[src/rtl/data_cache_ctrl.sv]
// data_cache_ctrl
//   Direct-mapped, one-word-per-line data cache controller for the MEM stage.
//   Read hits return data in the same cycle. Read misses fill the line from
//   main memory. Every write goes through to memory and allocates the line.
//   `hit`=0 stalls the EX/MEM register until the access has completed.
//
// Ports
//   clock, reset          rising-edge clock; synchronous active-high reset
//   MemRead, MemWrite     load / store request (a store wins if both are set)
//   address, writeData    byte address (bits [1:0] ignored) and store data
//   readData, hit         load data and the no-stall indication (combinational)
//   memReq, memWe         registered request and write-enable to main memory
//   memAddr, memWData     registered word-aligned address and write data
//   memRData, memReady    memory read data and its one-cycle completion pulse
module data_cache_ctrl #(
  parameter int INDEX_BITS = 4
) (
  input  logic        clock,
  input  logic        reset,
  input  logic        MemRead,
  input  logic        MemWrite,
  input  logic [31:0] address,
  input  logic [31:0] writeData,
  output logic [31:0] readData,
  output logic        hit,
  output logic        memReq,
  output logic        memWe,
  output logic [31:0] memAddr,
  output logic [31:0] memWData,
  input  logic [31:0] memRData,
  input  logic        memReady
);

  localparam int LINES    = 1 << INDEX_BITS;
  localparam int TAG_BITS = 30 - INDEX_BITS;

  typedef enum logic [1:0] {IDLE, RD_MEM, WR_MEM, DONE} state_t;

  state_t state_reg, state_next;

  logic                valid_reg [LINES];
  logic [TAG_BITS-1:0] tag_mem   [LINES];
  logic [31:0]         data_mem  [LINES];

  logic [INDEX_BITS-1:0] index;
  logic [TAG_BITS-1:0]   tag;
  logic                  line_hit;
  logic                  fill;
  logic [31:0]           fill_data;
  logic                  unused_bits;

  assign index       = address[INDEX_BITS+1:2];
  assign tag         = address[31:INDEX_BITS+2];
  assign unused_bits = &{1'b0, address[1:0]};
  assign line_hit    = valid_reg[index] && (tag_mem[index] == tag);

  // A line is written only on the memReady edge of an outstanding access;
  // memReady seen in IDLE or DONE never reaches the arrays.
  assign fill      = ((state_reg == RD_MEM) || (state_reg == WR_MEM)) && memReady;
  assign fill_data = (state_reg == RD_MEM) ? memRData : writeData;

  always_ff @(posedge clock) begin
    if (reset) begin
      state_reg <= IDLE;
    end else begin
      state_reg <= state_next;
    end
  end

  // Valid bits are the only cache state that must be cleared on reset.
  always_ff @(posedge clock) begin
    if (reset) begin
      for (int i = 0; i < LINES; i++) begin
        valid_reg[i] <= 1'b0;
      end
    end else if (fill) begin
      valid_reg[index] <= 1'b1;
    end
  end

  always_ff @(posedge clock) begin
    if (!reset && fill) begin
      tag_mem[index]  <= tag;
      data_mem[index] <= fill_data;
    end
  end

  // Memory-side request registers. They are loaded once, when the access
  // leaves IDLE, and held unchanged until memReady arrives.
  always_ff @(posedge clock) begin
    if (reset) begin
      memReq   <= 1'b0;
      memWe    <= 1'b0;
      memAddr  <= 32'd0;
      memWData <= 32'd0;
    end else begin
      case (state_reg)
        IDLE: begin
          if (MemWrite) begin
            memReq   <= 1'b1;
            memWe    <= 1'b1;
            memAddr  <= {address[31:2], 2'b00};
            memWData <= writeData;
          end else if (MemRead && !line_hit) begin
            memReq  <= 1'b1;
            memWe   <= 1'b0;
            memAddr <= {address[31:2], 2'b00};
          end
        end
        RD_MEM, WR_MEM: begin
          if (memReady) begin
            memReq <= 1'b0;
            memWe  <= 1'b0;
          end
        end
        default: ;
      endcase
    end
  end

  always_comb begin
    state_next = state_reg;
    hit        = 1'b0;
    readData   = 32'd0;
    case (state_reg)
      IDLE: begin
        if (MemWrite) begin
          state_next = WR_MEM;
        end else if (MemRead) begin
          if (line_hit) begin
            hit      = 1'b1;
            readData = data_mem[index];
          end else begin
            state_next = RD_MEM;
          end
        end else begin
          // Bubbles never stall.
          hit = 1'b1;
        end
      end
      RD_MEM, WR_MEM: begin
        if (memReady) begin
          state_next = DONE;
        end
      end
      DONE: begin
        // The requester still holds its inputs here, so they tell us whether
        // this completion belongs to a load (return data) or a store (zero).
        hit        = 1'b1;
        state_next = IDLE;
        if (MemRead && !MemWrite) begin
          readData = data_mem[index];
        end
      end
      default: state_next = IDLE;
    endcase
  end

endmodule

[config.mk]
export PLATFORM = ihp-sg13g2
export DESIGN_NAME = data_cache_ctrl
export DESIGN_NICKNAME = d
export VERILOG_FILES = /design/src/rtl/data_cache_ctrl.sv
export SDC_FILE = /design/constraint.sdc
export NUM_CORES = 1
export LEC_CHECK = 0
export BUFFER_PORTS_ARGS = -buffer_cell sg13g2_buf_2
export CAP_MARGIN = 20
export CORE_MARGIN = 18
export CORE_UTILIZATION = 55
export DETAILED_ROUTE_END_ITERATION = 8
export GPL_ROUTABILITY_DRIVEN = 0
export GPL_TIMING_DRIVEN = 0
export PLACE_DENSITY_LB_ADDON = 0.2
export RECOVER_POWER = 100
export SLEW_MARGIN = 20
export SYNTH_ARGS = -nofsm -noshare
export SYNTH_HDL_FRONTEND = slang
export SYNTH_SLANG_ARGS = --single-unit
[constraint.sdc]
create_clock -name clock -period 1.7 [get_ports clock]
set_input_delay 0 -clock clock [delete_from_list [all_inputs] [get_ports clock]]
set_output_delay 0 -clock clock [all_outputs]
set_load 0.005 [all_outputs]
[ihp-sg13g2_excerpts/config.mk]
# Some lines of ihp-sg13g2/config.mk
# The design's config.mk overrides what is set with ?=.
export DONT_USE_CELLS += \
sg13g2_lgcp_1 \
sg13g2_sighold \
sg13g2_slgcp_1 \
sg13g2_dfrbp_2
export MIN_ROUTING_LAYER    ?= Metal2
export MAX_ROUTING_LAYER    ?= Metal5
[ihp-sg13g2_excerpts/tech.lef]
# Some lines of ihp-sg13g2/lef/sg13g2_tech.lef
LAYER Metal2
  TYPE ROUTING ;
  DIRECTION VERTICAL ;
  PITCH 0.48 ;
  WIDTH 0.20 ;
END Metal2
LAYER Metal3
  TYPE ROUTING ;
  DIRECTION HORIZONTAL ;
  PITCH 0.42 ;
  WIDTH 0.20 ;
END Metal3
LAYER Metal4
  TYPE ROUTING ;
  DIRECTION VERTICAL ;
  PITCH 0.48 ;
  WIDTH 0.20 ;
END Metal4
LAYER Metal5
  TYPE ROUTING ;
  DIRECTION HORIZONTAL ;
  PITCH 0.42 ;
  WIDTH 0.20 ;
END Metal5
# Some lines of ihp-sg13g2/lef/sg13g2_stdcell.lef
SITE CoreSite
  CLASS CORE ;
  SIZE 0.48 BY 3.78 ;
END CoreSite
[ihp-sg13g2_excerpts/setRC.tcl]
# Some lines of ihp-sg13g2/setRC.tcl
# Resistance in kohm and capacitance in pF, per um of wire. Final timing uses extracted values instead.
set_layer_rc -layer Metal2 -resistance 2.53519E-03 -capacitance 1.69121E-04
set_layer_rc -layer Metal3 -resistance 1.54329E-03 -capacitance 1.82832E-04
set_layer_rc -layer Metal4 -resistance 6.31424E-04 -capacitance 1.66454E-04
set_layer_rc -layer Metal5 -resistance 6.84051E-04 -capacitance 8.57431E-05
set_wire_rc -signal -resistance 2.07259E-03 -capacitance 1.73072E-04
set_wire_rc -clock -resistance 2.48603E-03 -capacitance 1.44812E-04
[ihp-sg13g2_excerpts/cells.lib]
/* An excerpt, not the whole library; the values are those that the flow read. Cells: for some kinds
   of gate, the type with the most instances after synthesis. It also covers part of the worst setup
   path after synthesis. Delay tables are given for some arcs of that path, cut to the rows and
   columns near its slews and loads. Where several tables fit an arc's edges, the slowest sets its
   delay; tables that set no delay on this path are left out. Other cells, attributes and tables are
   omitted. */
/* ihp-sg13g2/lib/sg13g2_stdcell_typ_1p20V_25C.lib */
library (sg13g2_stdcell_typ_1p20V_25C) {
  delay_model : table_lookup;
  capacitive_load_unit (1,pf);
  leakage_power_unit : "1pW";
  time_unit : "1ns";
  voltage_unit : "1V";
  nom_temperature : 25;
  nom_voltage : 1.2;
  operating_conditions (sg13g2_stdcell_typ_1p20V_25C) {
    process : 1;
    temperature : 25;
    voltage : 1.2;
  }
  lu_table_template (TIMING_DELAY_7x7ds1) {
    variable_1 : input_net_transition;
    variable_2 : total_output_net_capacitance;
  }
  cell (sg13g2_a21oi_1) {
    area : 9.072;
    cell_leakage_power : 114.477;
    pin (Y) {
      direction : "output";
      function : "!((A1*A2)+B1)";
    }
    pin (A1) {
      direction : "input";
      capacitance : 0.00301392;
    }
    pin (A2) {
      direction : "input";
      capacitance : 0.00304949;
    }
    pin (B1) {
      direction : "input";
      capacitance : 0.00287829;
    }
  }
  cell (sg13g2_a22oi_1) {
    area : 10.8486;
    pin (Y) {
      direction : "output";
      function : "!((A1*A2)+(B1*B2))";
      timing () {
        related_pin : "A1";
        timing_sense : negative_unate;
        timing_type : combinational;
        when : "(A2 * B1)";
        cell_rise (TIMING_DELAY_7x7ds1) {
          index_1 ("0.0186, 0.0966");
          index_2 ("0.001, 0.0234, 0.039");
          values ( \
            "0.0540753, 0.18555, 0.275741", \
            "0.082028, 0.218856, 0.30942" \
          );
        }
      }
    }
    pin (A1) {
      direction : "input";
      capacitance : 0.00310361;
    }
    pin (A2) {
      direction : "input";
      capacitance : 0.00309569;
    }
    pin (B1) {
      direction : "input";
      capacitance : 0.00303787;
    }
    pin (B2) {
      direction : "input";
      capacitance : 0.00301539;
    }
  }
  cell (sg13g2_and4_1) {
    area : 14.5152;
    pin (X) {
      direction : "output";
      function : "(A*B*C*D)";
      timing () {
        related_pin : "D";
        timing_sense : positive_unate;
        timing_type : combinational;
        cell_rise (TIMING_DELAY_7x7ds1) {
          index_1 ("0.0186, 0.0966, 0.174");
          index_2 ("0.001, 0.0234");
          values ( \
            "0.139669, 0.222515", \
            "0.167619, 0.250848", \
            "0.188147, 0.272422" \
          );
        }
      }
    }
    pin (A) {
      direction : "input";
      capacitance : 0.00236977;
    }
    pin (B) {
      direction : "input";
      capacitance : 0.00249579;
    }
    pin (C) {
      direction : "input";
      capacitance : 0.00249119;
    }
    pin (D) {
      direction : "input";
      capacitance : 0.00249915;
    }
  }
  cell (sg13g2_buf_16) {
    area : 45.36;
    pin (X) {
      direction : "output";
      function : "A";
      timing () {
        related_pin : "A";
        timing_sense : positive_unate;
        timing_type : combinational;
        cell_rise (TIMING_DELAY_7x7ds1) {
          index_1 ("0.0186, 0.0966");
          index_2 ("0.001, 0.3744");
          values ( \
            "0.0559696, 0.129942", \
            "0.09361, 0.168776" \
          );
        }
      }
    }
    pin (A) {
      direction : "input";
      capacitance : 0.0170499;
    }
  }
  cell (sg13g2_dfrbpq_1) {
    area : 48.9888;
    cell_leakage_power : 510.516;
    pin (Q) {
      direction : "output";
      function : "IQ";
    }
    pin (CLK) {
      direction : "input";
      capacitance : 0.00276968;
    }
    pin (D) {
      direction : "input";
      capacitance : 0.00141962;
    }
    pin (RESET_B) {
      direction : "input";
      capacitance : 0.00508666;
    }
    ff (IQ,IQN) {
      clear : "RESET_B'";
      clocked_on : "CLK";
      next_state : "D";
    }
  }
  cell (sg13g2_mux2_1) {
    area : 18.144;
    cell_leakage_power : 246.339;
    pin (X) {
      direction : "output";
      function : "(!S*A0)+(S*A1)";
      timing () {
        related_pin : "S";
        timing_sense : negative_unate;
        timing_type : combinational;
        when : "(A0 * !A1)";
        cell_fall (TIMING_DELAY_7x7ds1) {
          index_1 ("0.0186, 0.0966");
          index_2 ("0.001, 0.0234, 0.039");
          values ( \
            "0.138607, 0.204684, 0.240811", \
            "0.171992, 0.237997, 0.274246" \
          );
        }
      }
    }
    pin (A0) {
      direction : "input";
      capacitance : 0.00278055;
    }
    pin (A1) {
      direction : "input";
      capacitance : 0.00288461;
    }
    pin (S) {
      direction : "input";
      capacitance : 0.00505031;
    }
  }
  cell (sg13g2_nand4_1) {
    area : 10.8864;
    pin (Y) {
      direction : "output";
      function : "!(A*B*C*D)";
      timing () {
        related_pin : "D";
        timing_sense : negative_unate;
        timing_type : combinational;
        cell_fall (TIMING_DELAY_7x7ds1) {
          index_1 ("0.0186, 0.0966, 0.174");
          index_2 ("0.001, 0.0234, 0.039");
          values ( \
            "0.0829563, 0.26089, 0.383439", \
            "0.108794, 0.289985, 0.412895", \
            "0.1265, 0.313436, 0.436884" \
          );
        }
      }
    }
    pin (A) {
      direction : "input";
      capacitance : 0.00287103;
    }
    pin (B) {
      direction : "input";
      capacitance : 0.00301034;
    }
    pin (C) {
      direction : "input";
      capacitance : 0.00302907;
    }
    pin (D) {
      direction : "input";
      capacitance : 0.00299934;
    }
  }
  cell (sg13g2_nor2_1) {
    area : 7.2576;
    cell_leakage_power : 82.9235;
    pin (Y) {
      direction : "output";
      function : "!(A+B)";
    }
    pin (A) {
      direction : "input";
      capacitance : 0.00304068;
    }
    pin (B) {
      direction : "input";
      capacitance : 0.00291906;
    }
  }
}
## Word level (Yosys, flattened, before mapping)

Memories as Yosys holds them, arrays and structs flattened.
Index checks and enable logic that the tools add are counted.

- Equality and inequality tests: 8
- Mux-type cells: 34
- Reductions and logical operators: 18

Operators with widths:

| cell | number |
|---|---|
| 2-to-1 mux 32 bit | 7 |
| one-hot mux 32 bit (2 select lines) | 1 |
| == test 26 bit | 1 |
| 2-to-1 mux 1 bit | 17 |
| inequality test 3 bit, second input constant | 3 |
| 2-to-1 mux 2 bit | 4 |
| one-hot mux 1 bit (2 select lines) | 3 |
| one-hot mux 2 bit (3 select lines) | 1 |
| AND reduction 3 bit | 2 |
| logical AND 1 bit | 5 |
| == test 2 bit, second input constant | 2 |
| 2-to-1 mux 4 bit | 1 |
| AND reduction 2 bit | 2 |
| nonzero test 2 bit | 2 |
| zero test 1 bit | 3 |
| == test 2 x 1 -> 1 bit, second input constant | 1 |
| zero test 2 bit | 1 |
| inequality test 2 bit, second input constant | 1 |
| OR reduction 2 bit | 1 |
| logical OR 1 bit | 1 |
| OR reduction 1 bit | 1 |

- Register bits: 68
- Memory bits (writable): 944
- Output and inout port bits: 99
- Logic and storage cells: 68
- Memories kept: 3

Memories:

| name | depth | bits a word | rd ports | clocked after memory_dff | wr ports | line | source |
|---|---|---|---|---|---|---|---|
| data_mem | 16 | 32 | 1 | 0 | 1 | 43 | `logic [31:0] data_mem [LINES];` |
| tag_mem | 16 | 26 | 1 | 0 | 1 | 42 | `logic [TAG_BITS-1:0] tag_mem [LINES];` |
| valid_reg | 16 | 1 | 1 | 0 | 16 | 41 | `logic valid_reg [LINES];` |

## Logic depth before layout (Yosys ltp)

- Depth in word-level cells: 8
- Depth in mapped cells: 17

## Least setup slack after synthesis

No wires, ideal clock.

- Kind: input to register
- Start: input address[5]
- End: register memAddr[3]
- Arrival time: 1.670 ns
- Slack: -0.088 ns
- Cell stages on the path: 15
- Path through: buf_16 buf_16 mux2_1 mux4_1 a22oi_1 and3_1 and4_1 nand4_1 nor4_2 a22oi_1 buf_4 and2_2 buf_16 buf_16 mux2_1

- Word-level cells in the longest chain between the ends: 7
- Elaborated cells between the ends (all ways): 8
- Those cells by class: 1 x eq/ne; 5 x reduce/logical; 2 x memory

Ends and longest elaborated chain:

| element | line | source |
|---|---|---|
| start: declaration | 22 | `input logic [31:0] address,` |
| memory read (16 x 26 bit) | -- |  |
| == test 26 bit | 55 | `assign line_hit = valid_reg[index] && (tag_mem[index] == tag);` |
| logical AND 1 bit * | 55 |  |
| zero test 1 bit * | 104 | `end else if (MemRead && !line_hit) begin` |
| logical AND 1 bit * | 104 |  |
| nonzero test 2 bit (no source line) * | -- |  |
| AND reduction 2 bit (no source line) * | -- |  |
| end signal: assignment | 102 | `memAddr <= {address[31:2], 2'b00};` |
| end signal: assignment | 107 | `memAddr <= {address[31:2], 2'b00};` |
| end: declaration | 28 | `output logic [31:0] memAddr,` |

Mark *: on every way between the ends. The rest lies on a longest branch, timed or not.
A chain may end at the register's enable or synchronous reset.

## Worst setup path after layout

- Start: input address[2]
- End: output readData[19]

- Word-level cells in the longest chain between the ends: 7
- Elaborated cells between the ends (all ways): 10
- Those cells by class: 1 x eq/ne; 5 x mux; 1 x reduce/logical; 3 x memory

Ends and longest elaborated chain:

| element | line | source |
|---|---|---|
| memory read (16 x 26 bit) | -- |  |
| == test 26 bit | 55 |  |
| logical AND 1 bit | 55 |  |
| 2-to-1 mux 32 bit | 130 | `if (line_hit) begin` |
| 2-to-1 mux 32 bit | 129 | `end else if (MemRead) begin` |
| 2-to-1 mux 32 bit | 127 | `if (MemWrite) begin` |
| one-hot mux 32 bit (2 select lines) * | 125 | `case (state_reg)` |
| end: declaration | 24 | `output logic [31:0] readData,` |

Marks and branches as above.

## Use of the excerpt's cells after synthesis

Instances and area:

| library cell | number | area (um^2) |
|---|---|---|
| dfrbpq_1 | 1010 | 49478.7 |
| mux2_1 | 489 | 8872.4 |
| a21oi_1 | 465 | 4218.5 |
| nor2_1 | 432 | 3135.3 |
| a22oi_1 | 14 | 151.9 |
| buf_16 | 12 | 544.3 |
| nand4_1 | 12 | 130.6 |
| and4_1 | 4 | 58.1 |
| other types (32) | 1418 | 19920.3 |
| all cells | 3856 | 86510.1 |

## Cell delays on the worst setup path before layout

No wires, ideal clock.

- Kind: input to register
- Arrival at the input port: 0.0000 ns

Arc by arc:

| library cell | pins | transitions | input transition (ns) | fanout | load capacitance (pF) | cell delay (ns) |
|---|---|---|---|---|---|---|
| buf_16 | A to X | rise to rise | 0.0000 | 6 | 0.0586 | 0.0584 |
| buf_16 | A to X | rise to rise | 0.0276 | 10 | 0.0557 | 0.0712 |
| mux2_1 | S to X | rise to fall | 0.0281 | 1 | 0.0028 | 0.1480 |
| mux4_1 | A3 to X | fall to fall | 0.0348 | 2 | 0.0059 | 0.1959 |
| a22oi_1 | A1 to Y | fall to rise | 0.0475 | 1 | 0.0026 | 0.0738 |
| and3_1 | C to X | rise to rise | 0.0635 | 1 | 0.0026 | 0.1249 |
| and4_1 | D to X | rise to rise | 0.0310 | 1 | 0.0031 | 0.1520 |
| nand4_1 | D to Y | rise to fall | 0.0397 | 2 | 0.0088 | 0.1518 |
| nor4_2 | B to Y | fall to rise | 0.1371 | 1 | 0.0031 | 0.1531 |
| a22oi_1 | B2 to Y | rise to fall | 0.0956 | 1 | 0.0036 | 0.0720 |
| buf_4 | A to X | fall to fall | 0.0615 | 4 | 0.0110 | 0.0900 |
| and2_2 | B to X | fall to fall | 0.0252 | 1 | 0.0168 | 0.1001 |
| buf_16 | A to X | fall to fall | 0.0412 | 4 | 0.0553 | 0.0836 |
| buf_16 | A to X | fall to fall | 0.0270 | 10 | 0.0500 | 0.0758 |
| mux2_1 | S to X | fall to rise | 0.0256 | 1 | 0.0014 | 0.1198 |

- Arrival time: 1.6704 ns
- Required time: 1.5819 ns
- Slack: -0.0885 ns

==> flow_summary.toml <==
[placement]
port_buffers = 168
pre_cts_ws_ns = -2.76
dp_cells = 5367
dpl_cell_area_um2 = 97800
dp_hpwl_mm = 179

[setup_path]
cp-endpoint = "readData[19]"
worstPathArrival_ns = 2.69
reg2regPathDepth = 16
timing.rr.end = "memAddr[8]$_SDFFE_PP0P_"
crit_path_start_kind = "input pin"
endpoint_kind = "primary output"
critPathMaxFanout = 8
rrSetupSlack_ns = -0.80
required_ns = 1.70
worstSetupStartpoint = "address[2]"
path_class = "input pin to primary output"
reg2reg_from = "tag_mem[10][23]$_DFFE_PP_"

[synth]
netlist_area_um2 = 86500
avgSynthCellArea_um2 = 22.4
yosysSeqAreaShare_pct = 57.2
netlist_instances = 3856
synth_cell_type_count = 40
ys_ff_latch = 1010
yosysWarningCount = 1

[cts]
cts_buffer_depth = 4
cts_tree = "done"
htreeDepth = 5
clock-root-buffer = "buf_16"
clk_latency_ns = 0.41
cts_sinks = 1010
path_clk_slew_ns = 0.02
cts_buffers = 176

[floorplanning]
die_w_um = 433
die_h_um = 433
taps = 0
dieArea_um2 = 187000
start_util_pct = 55.6
ios = 200
core_area_um2 = 156000
fp-row-count = 104

[detailed_routing]
drt-wirelength-per-cell_um = 42.2
routed_wl_mm = 240
drtPass1Iterations = 7
drc = 0
vias = 37300
drt_iter0_markers = 3196
viasPerCell = 6.56
ant_nets = 0

[final_layout]
drive_above_1_share_pct = 15.3
final_area_um2 = 113000
largest-register = "data_mem"
fin_cells = 5697
num_antenna_cells = 0
n_fill_cell = 6141
regArea_um2 = 49500
multiInputGateArea_um2 = 32700
reg_top3 = "data_mem: 512 flops, tag_mem: 416 flops, memWData: 32 flops"
fin_nets = 5798
area_growth_pct = 30.3
largest_reg_flops = 512

[pwr]
p_leak_nw = 3700
p_per_area_nw_per_um2 = 617
finalPower_mw = 69.6
ir_drop_uv = 25700

[timing]
fmax_mhz = 371
finalHoldViolCount = 0
slew_headroom_pct = 78.8
finClkSkew_ns = 0.0105
drv_fanout = 1
fin_ws_ns = -0.994
maxSlewViolCount = 0
finalSetupViolations = 982
finalCritPeriodShare_pct = 158
finalCriticalPeriod_ns = 2.69
rsz0062_at_grt = "yes"
worstMarginPinSlew_ns = 0.532
hold-worst-slack_ns = 0.0552

[global_routing]
grt_antenna_before_repair = 1
overflow = 0
grt_first_pass_wirelength_mm = 329
grt_use_total_pct = 15.9
grt_pass1_vias = 36500
grt_max_degree = 17

[min_path]
hold_start = "memRData[22]"
hold_class = "input pin to register"

[job]
maxCapViolations = 0

[status]
violations = "fanout limit, setup timing"
status = "finished, violations left"
-- routing by layer --
metal | wire [um] | vias up | global-route usage [%]
Metal5 | 1250 | - | 0.0970
Metal4 | 21000 | 72 | 2.13
Metal3 | 100000 | 1850 | 24.2
Metal1 | - | 17300 | -
Metal2 | 118000 | 18100 | 38.7
-- layout make-up --
class | count | area share [%]
Multi-Input combinational cell | 2391 | 29.0
Sequential cell | 1010 | 43.9
Timing Repair Buffer | 664 | 7.99
Tie cell | 1012 | 6.52
Clock buffer | 178 | 7.16
Buffer | 422 | 5.30
Inverter | 20 | 0.108
-- through the flow --
stage                     utilization, %   TNS, ns
after floorplan                        -     -1.00
after global placement              61.3   -411.75
after detailed placement            62.8  -1566.21
after CTS                           70.8    -60.43
after global routing                72.4   -267.39
final                               72.4   -200.08
-- repair_timing --
action	CTS	global route
setup endpoints to repair	1002	918
gates resized for setup	584	323
pin swaps	14	20
hold buffers	90	1
endpoints found under the hold margin	264	5
setup buffers	35	39
-- synth_stat cells --
cell type | instances | area share, %
nor4_1 | 10 | 0.13
mux2_1 | 489 | 10
a21oi_1 | 465 | 4.9
inv_4 | 1 | 0.013
o21ai_1 | 200 | 2.1
and2_1 | 39 | 0.41
or2_1 | 5 | 0.052
a22oi_1 | 14 | 0.18
buf_8 | 22 | 0.60
and2_2 | 1 | 0.013
tielo | 1 | 0.0084
nand4_1 | 12 | 0.15
buf_4 | 24 | 0.40
tiehi | 1 | 0.0084
nor3_2 | 1 | 0.019
mux4_1 | 249 | 11
nor3_1 | 10 | 0.10
and3_1 | 5 | 0.073
buf_16 | 12 | 0.63
nor2_2 | 3 | 0.038
inv_1 | 19 | 0.12
a221oi_1 | 5 | 0.084
nand3_1 | 19 | 0.20
nand2b_1 | 31 | 0.33
xnor2_1 | 18 | 0.30
or3_1 | 3 | 0.044
nand2_1 | 258 | 2.2
and4_1 | 4 | 0.067
nor2b_2 | 2 | 0.029
dfrbpq_1 | 1010 | 57
nor2b_1 | 93 | 0.98
a21o_1 | 1 | 0.015
xor2_1 | 16 | 0.27
nand3b_1 | 3 | 0.044
nand2b_2 | 1 | 0.017
or4_1 | 1 | 0.017
nor2_1 | 432 | 3.6
buf_1 | 222 | 1.9
buf_2 | 153 | 1.6
nor4_2 | 1 | 0.025
-- cells by family (layout without fill, tap and decap cells) --
kind of cell           Yosys count  in the layout  share of synthesized area, %
XOR/XNOR                        34             34                         0.570
other                            2           1012                        0.0168
buffers and inverters          453           1284                          5.23
AO/OA/AOI/OAI                  685            685                          7.25
multiplexers                   738            738                          21.2
flip-flops                    1010           1010                          57.2
AND/OR/NAND/NOR                934            934                          8.52
-- power breakdown --
part	total, mW	internal [mW]	switching, mW
combinational	7.54	3.92	3.62
clock	22.9	15.2	7.64
sequential	39.2	37.7	1.45
total	69.6	56.9	12.7
-- critical path, cell delays in order --
cell and delay, ns:
buf_2 0.07, buf_8 0.08, buf_8 0.11, inv_8 0.05, buf_4 0.11, buf_8 0.11, buf_8 0.11, buf_8 0.12
mux2_1 0.18, xnor2_1 0.33, nand4_1 0.35, nor2_2 0.14, a21oi_2 0.06, a21oi_2 0.13, a22oi_1 0.11, nor3_2 0.11
buf_8 0.13, buf_16 0.09, buf_16 0.07, and2_1 0.10, buf_8 0.09
-- worst min path at each step --
stage / to / cells after the start / slack [ns]
after floorplan: memWData[0]$_SDFFE_PP0P_ / 2 / 0.11
after global placement: memWData[16]$_SDFFE_PP0P_ / 3 / 0.18
after detailed placement: memWData[19]$_SDFFE_PP0P_ / 3 / 0.18
after CTS: data_mem[5][31]$_DFFE_PP_ / 4 / 0.0005
after global routing: data_mem[7][22]$_DFFE_PP_ / 5 / 0.01
final: data_mem[7][22]$_DFFE_PP_ / 5 / 0.06
-- placed cells by master (no fill, tap or decap), types with 9 or more instances in the layout --
cell type | synthesis | layout
nand2b_1 | 31 | 31
a21oi_1 | 465 | 440
buf_4 | 24 | 125
a22oi_1 | 14 | 14
tiehi | 1 | 1010
xnor2_1 | 18 | 18
mux4_1 | 249 | 249
nor3_1 | 10 | 9
buf_2 | 153 | 277
and2_1 | 39 | 38
nand3_1 | 19 | 19
o21ai_1 | 200 | 200
nor2_2 | 3 | 12
dfrbpq_1 | 1010 | 1005
nand2_1 | 258 | 254
buf_16 | 12 | 229
inv_1 | 19 | 19
buf_8 | 22 | 178
nand4_1 | 12 | 12
nor2b_1 | 93 | 91
nor2_1 | 432 | 423
mux2_1 | 489 | 489
buf_1 | 222 | 363
dlygate4sd3_1 | 0 | 91
xor2_1 | 16 | 16
a21oi_2 | 0 | 25
No activity file was read; power rests on OpenSTA's default activity.
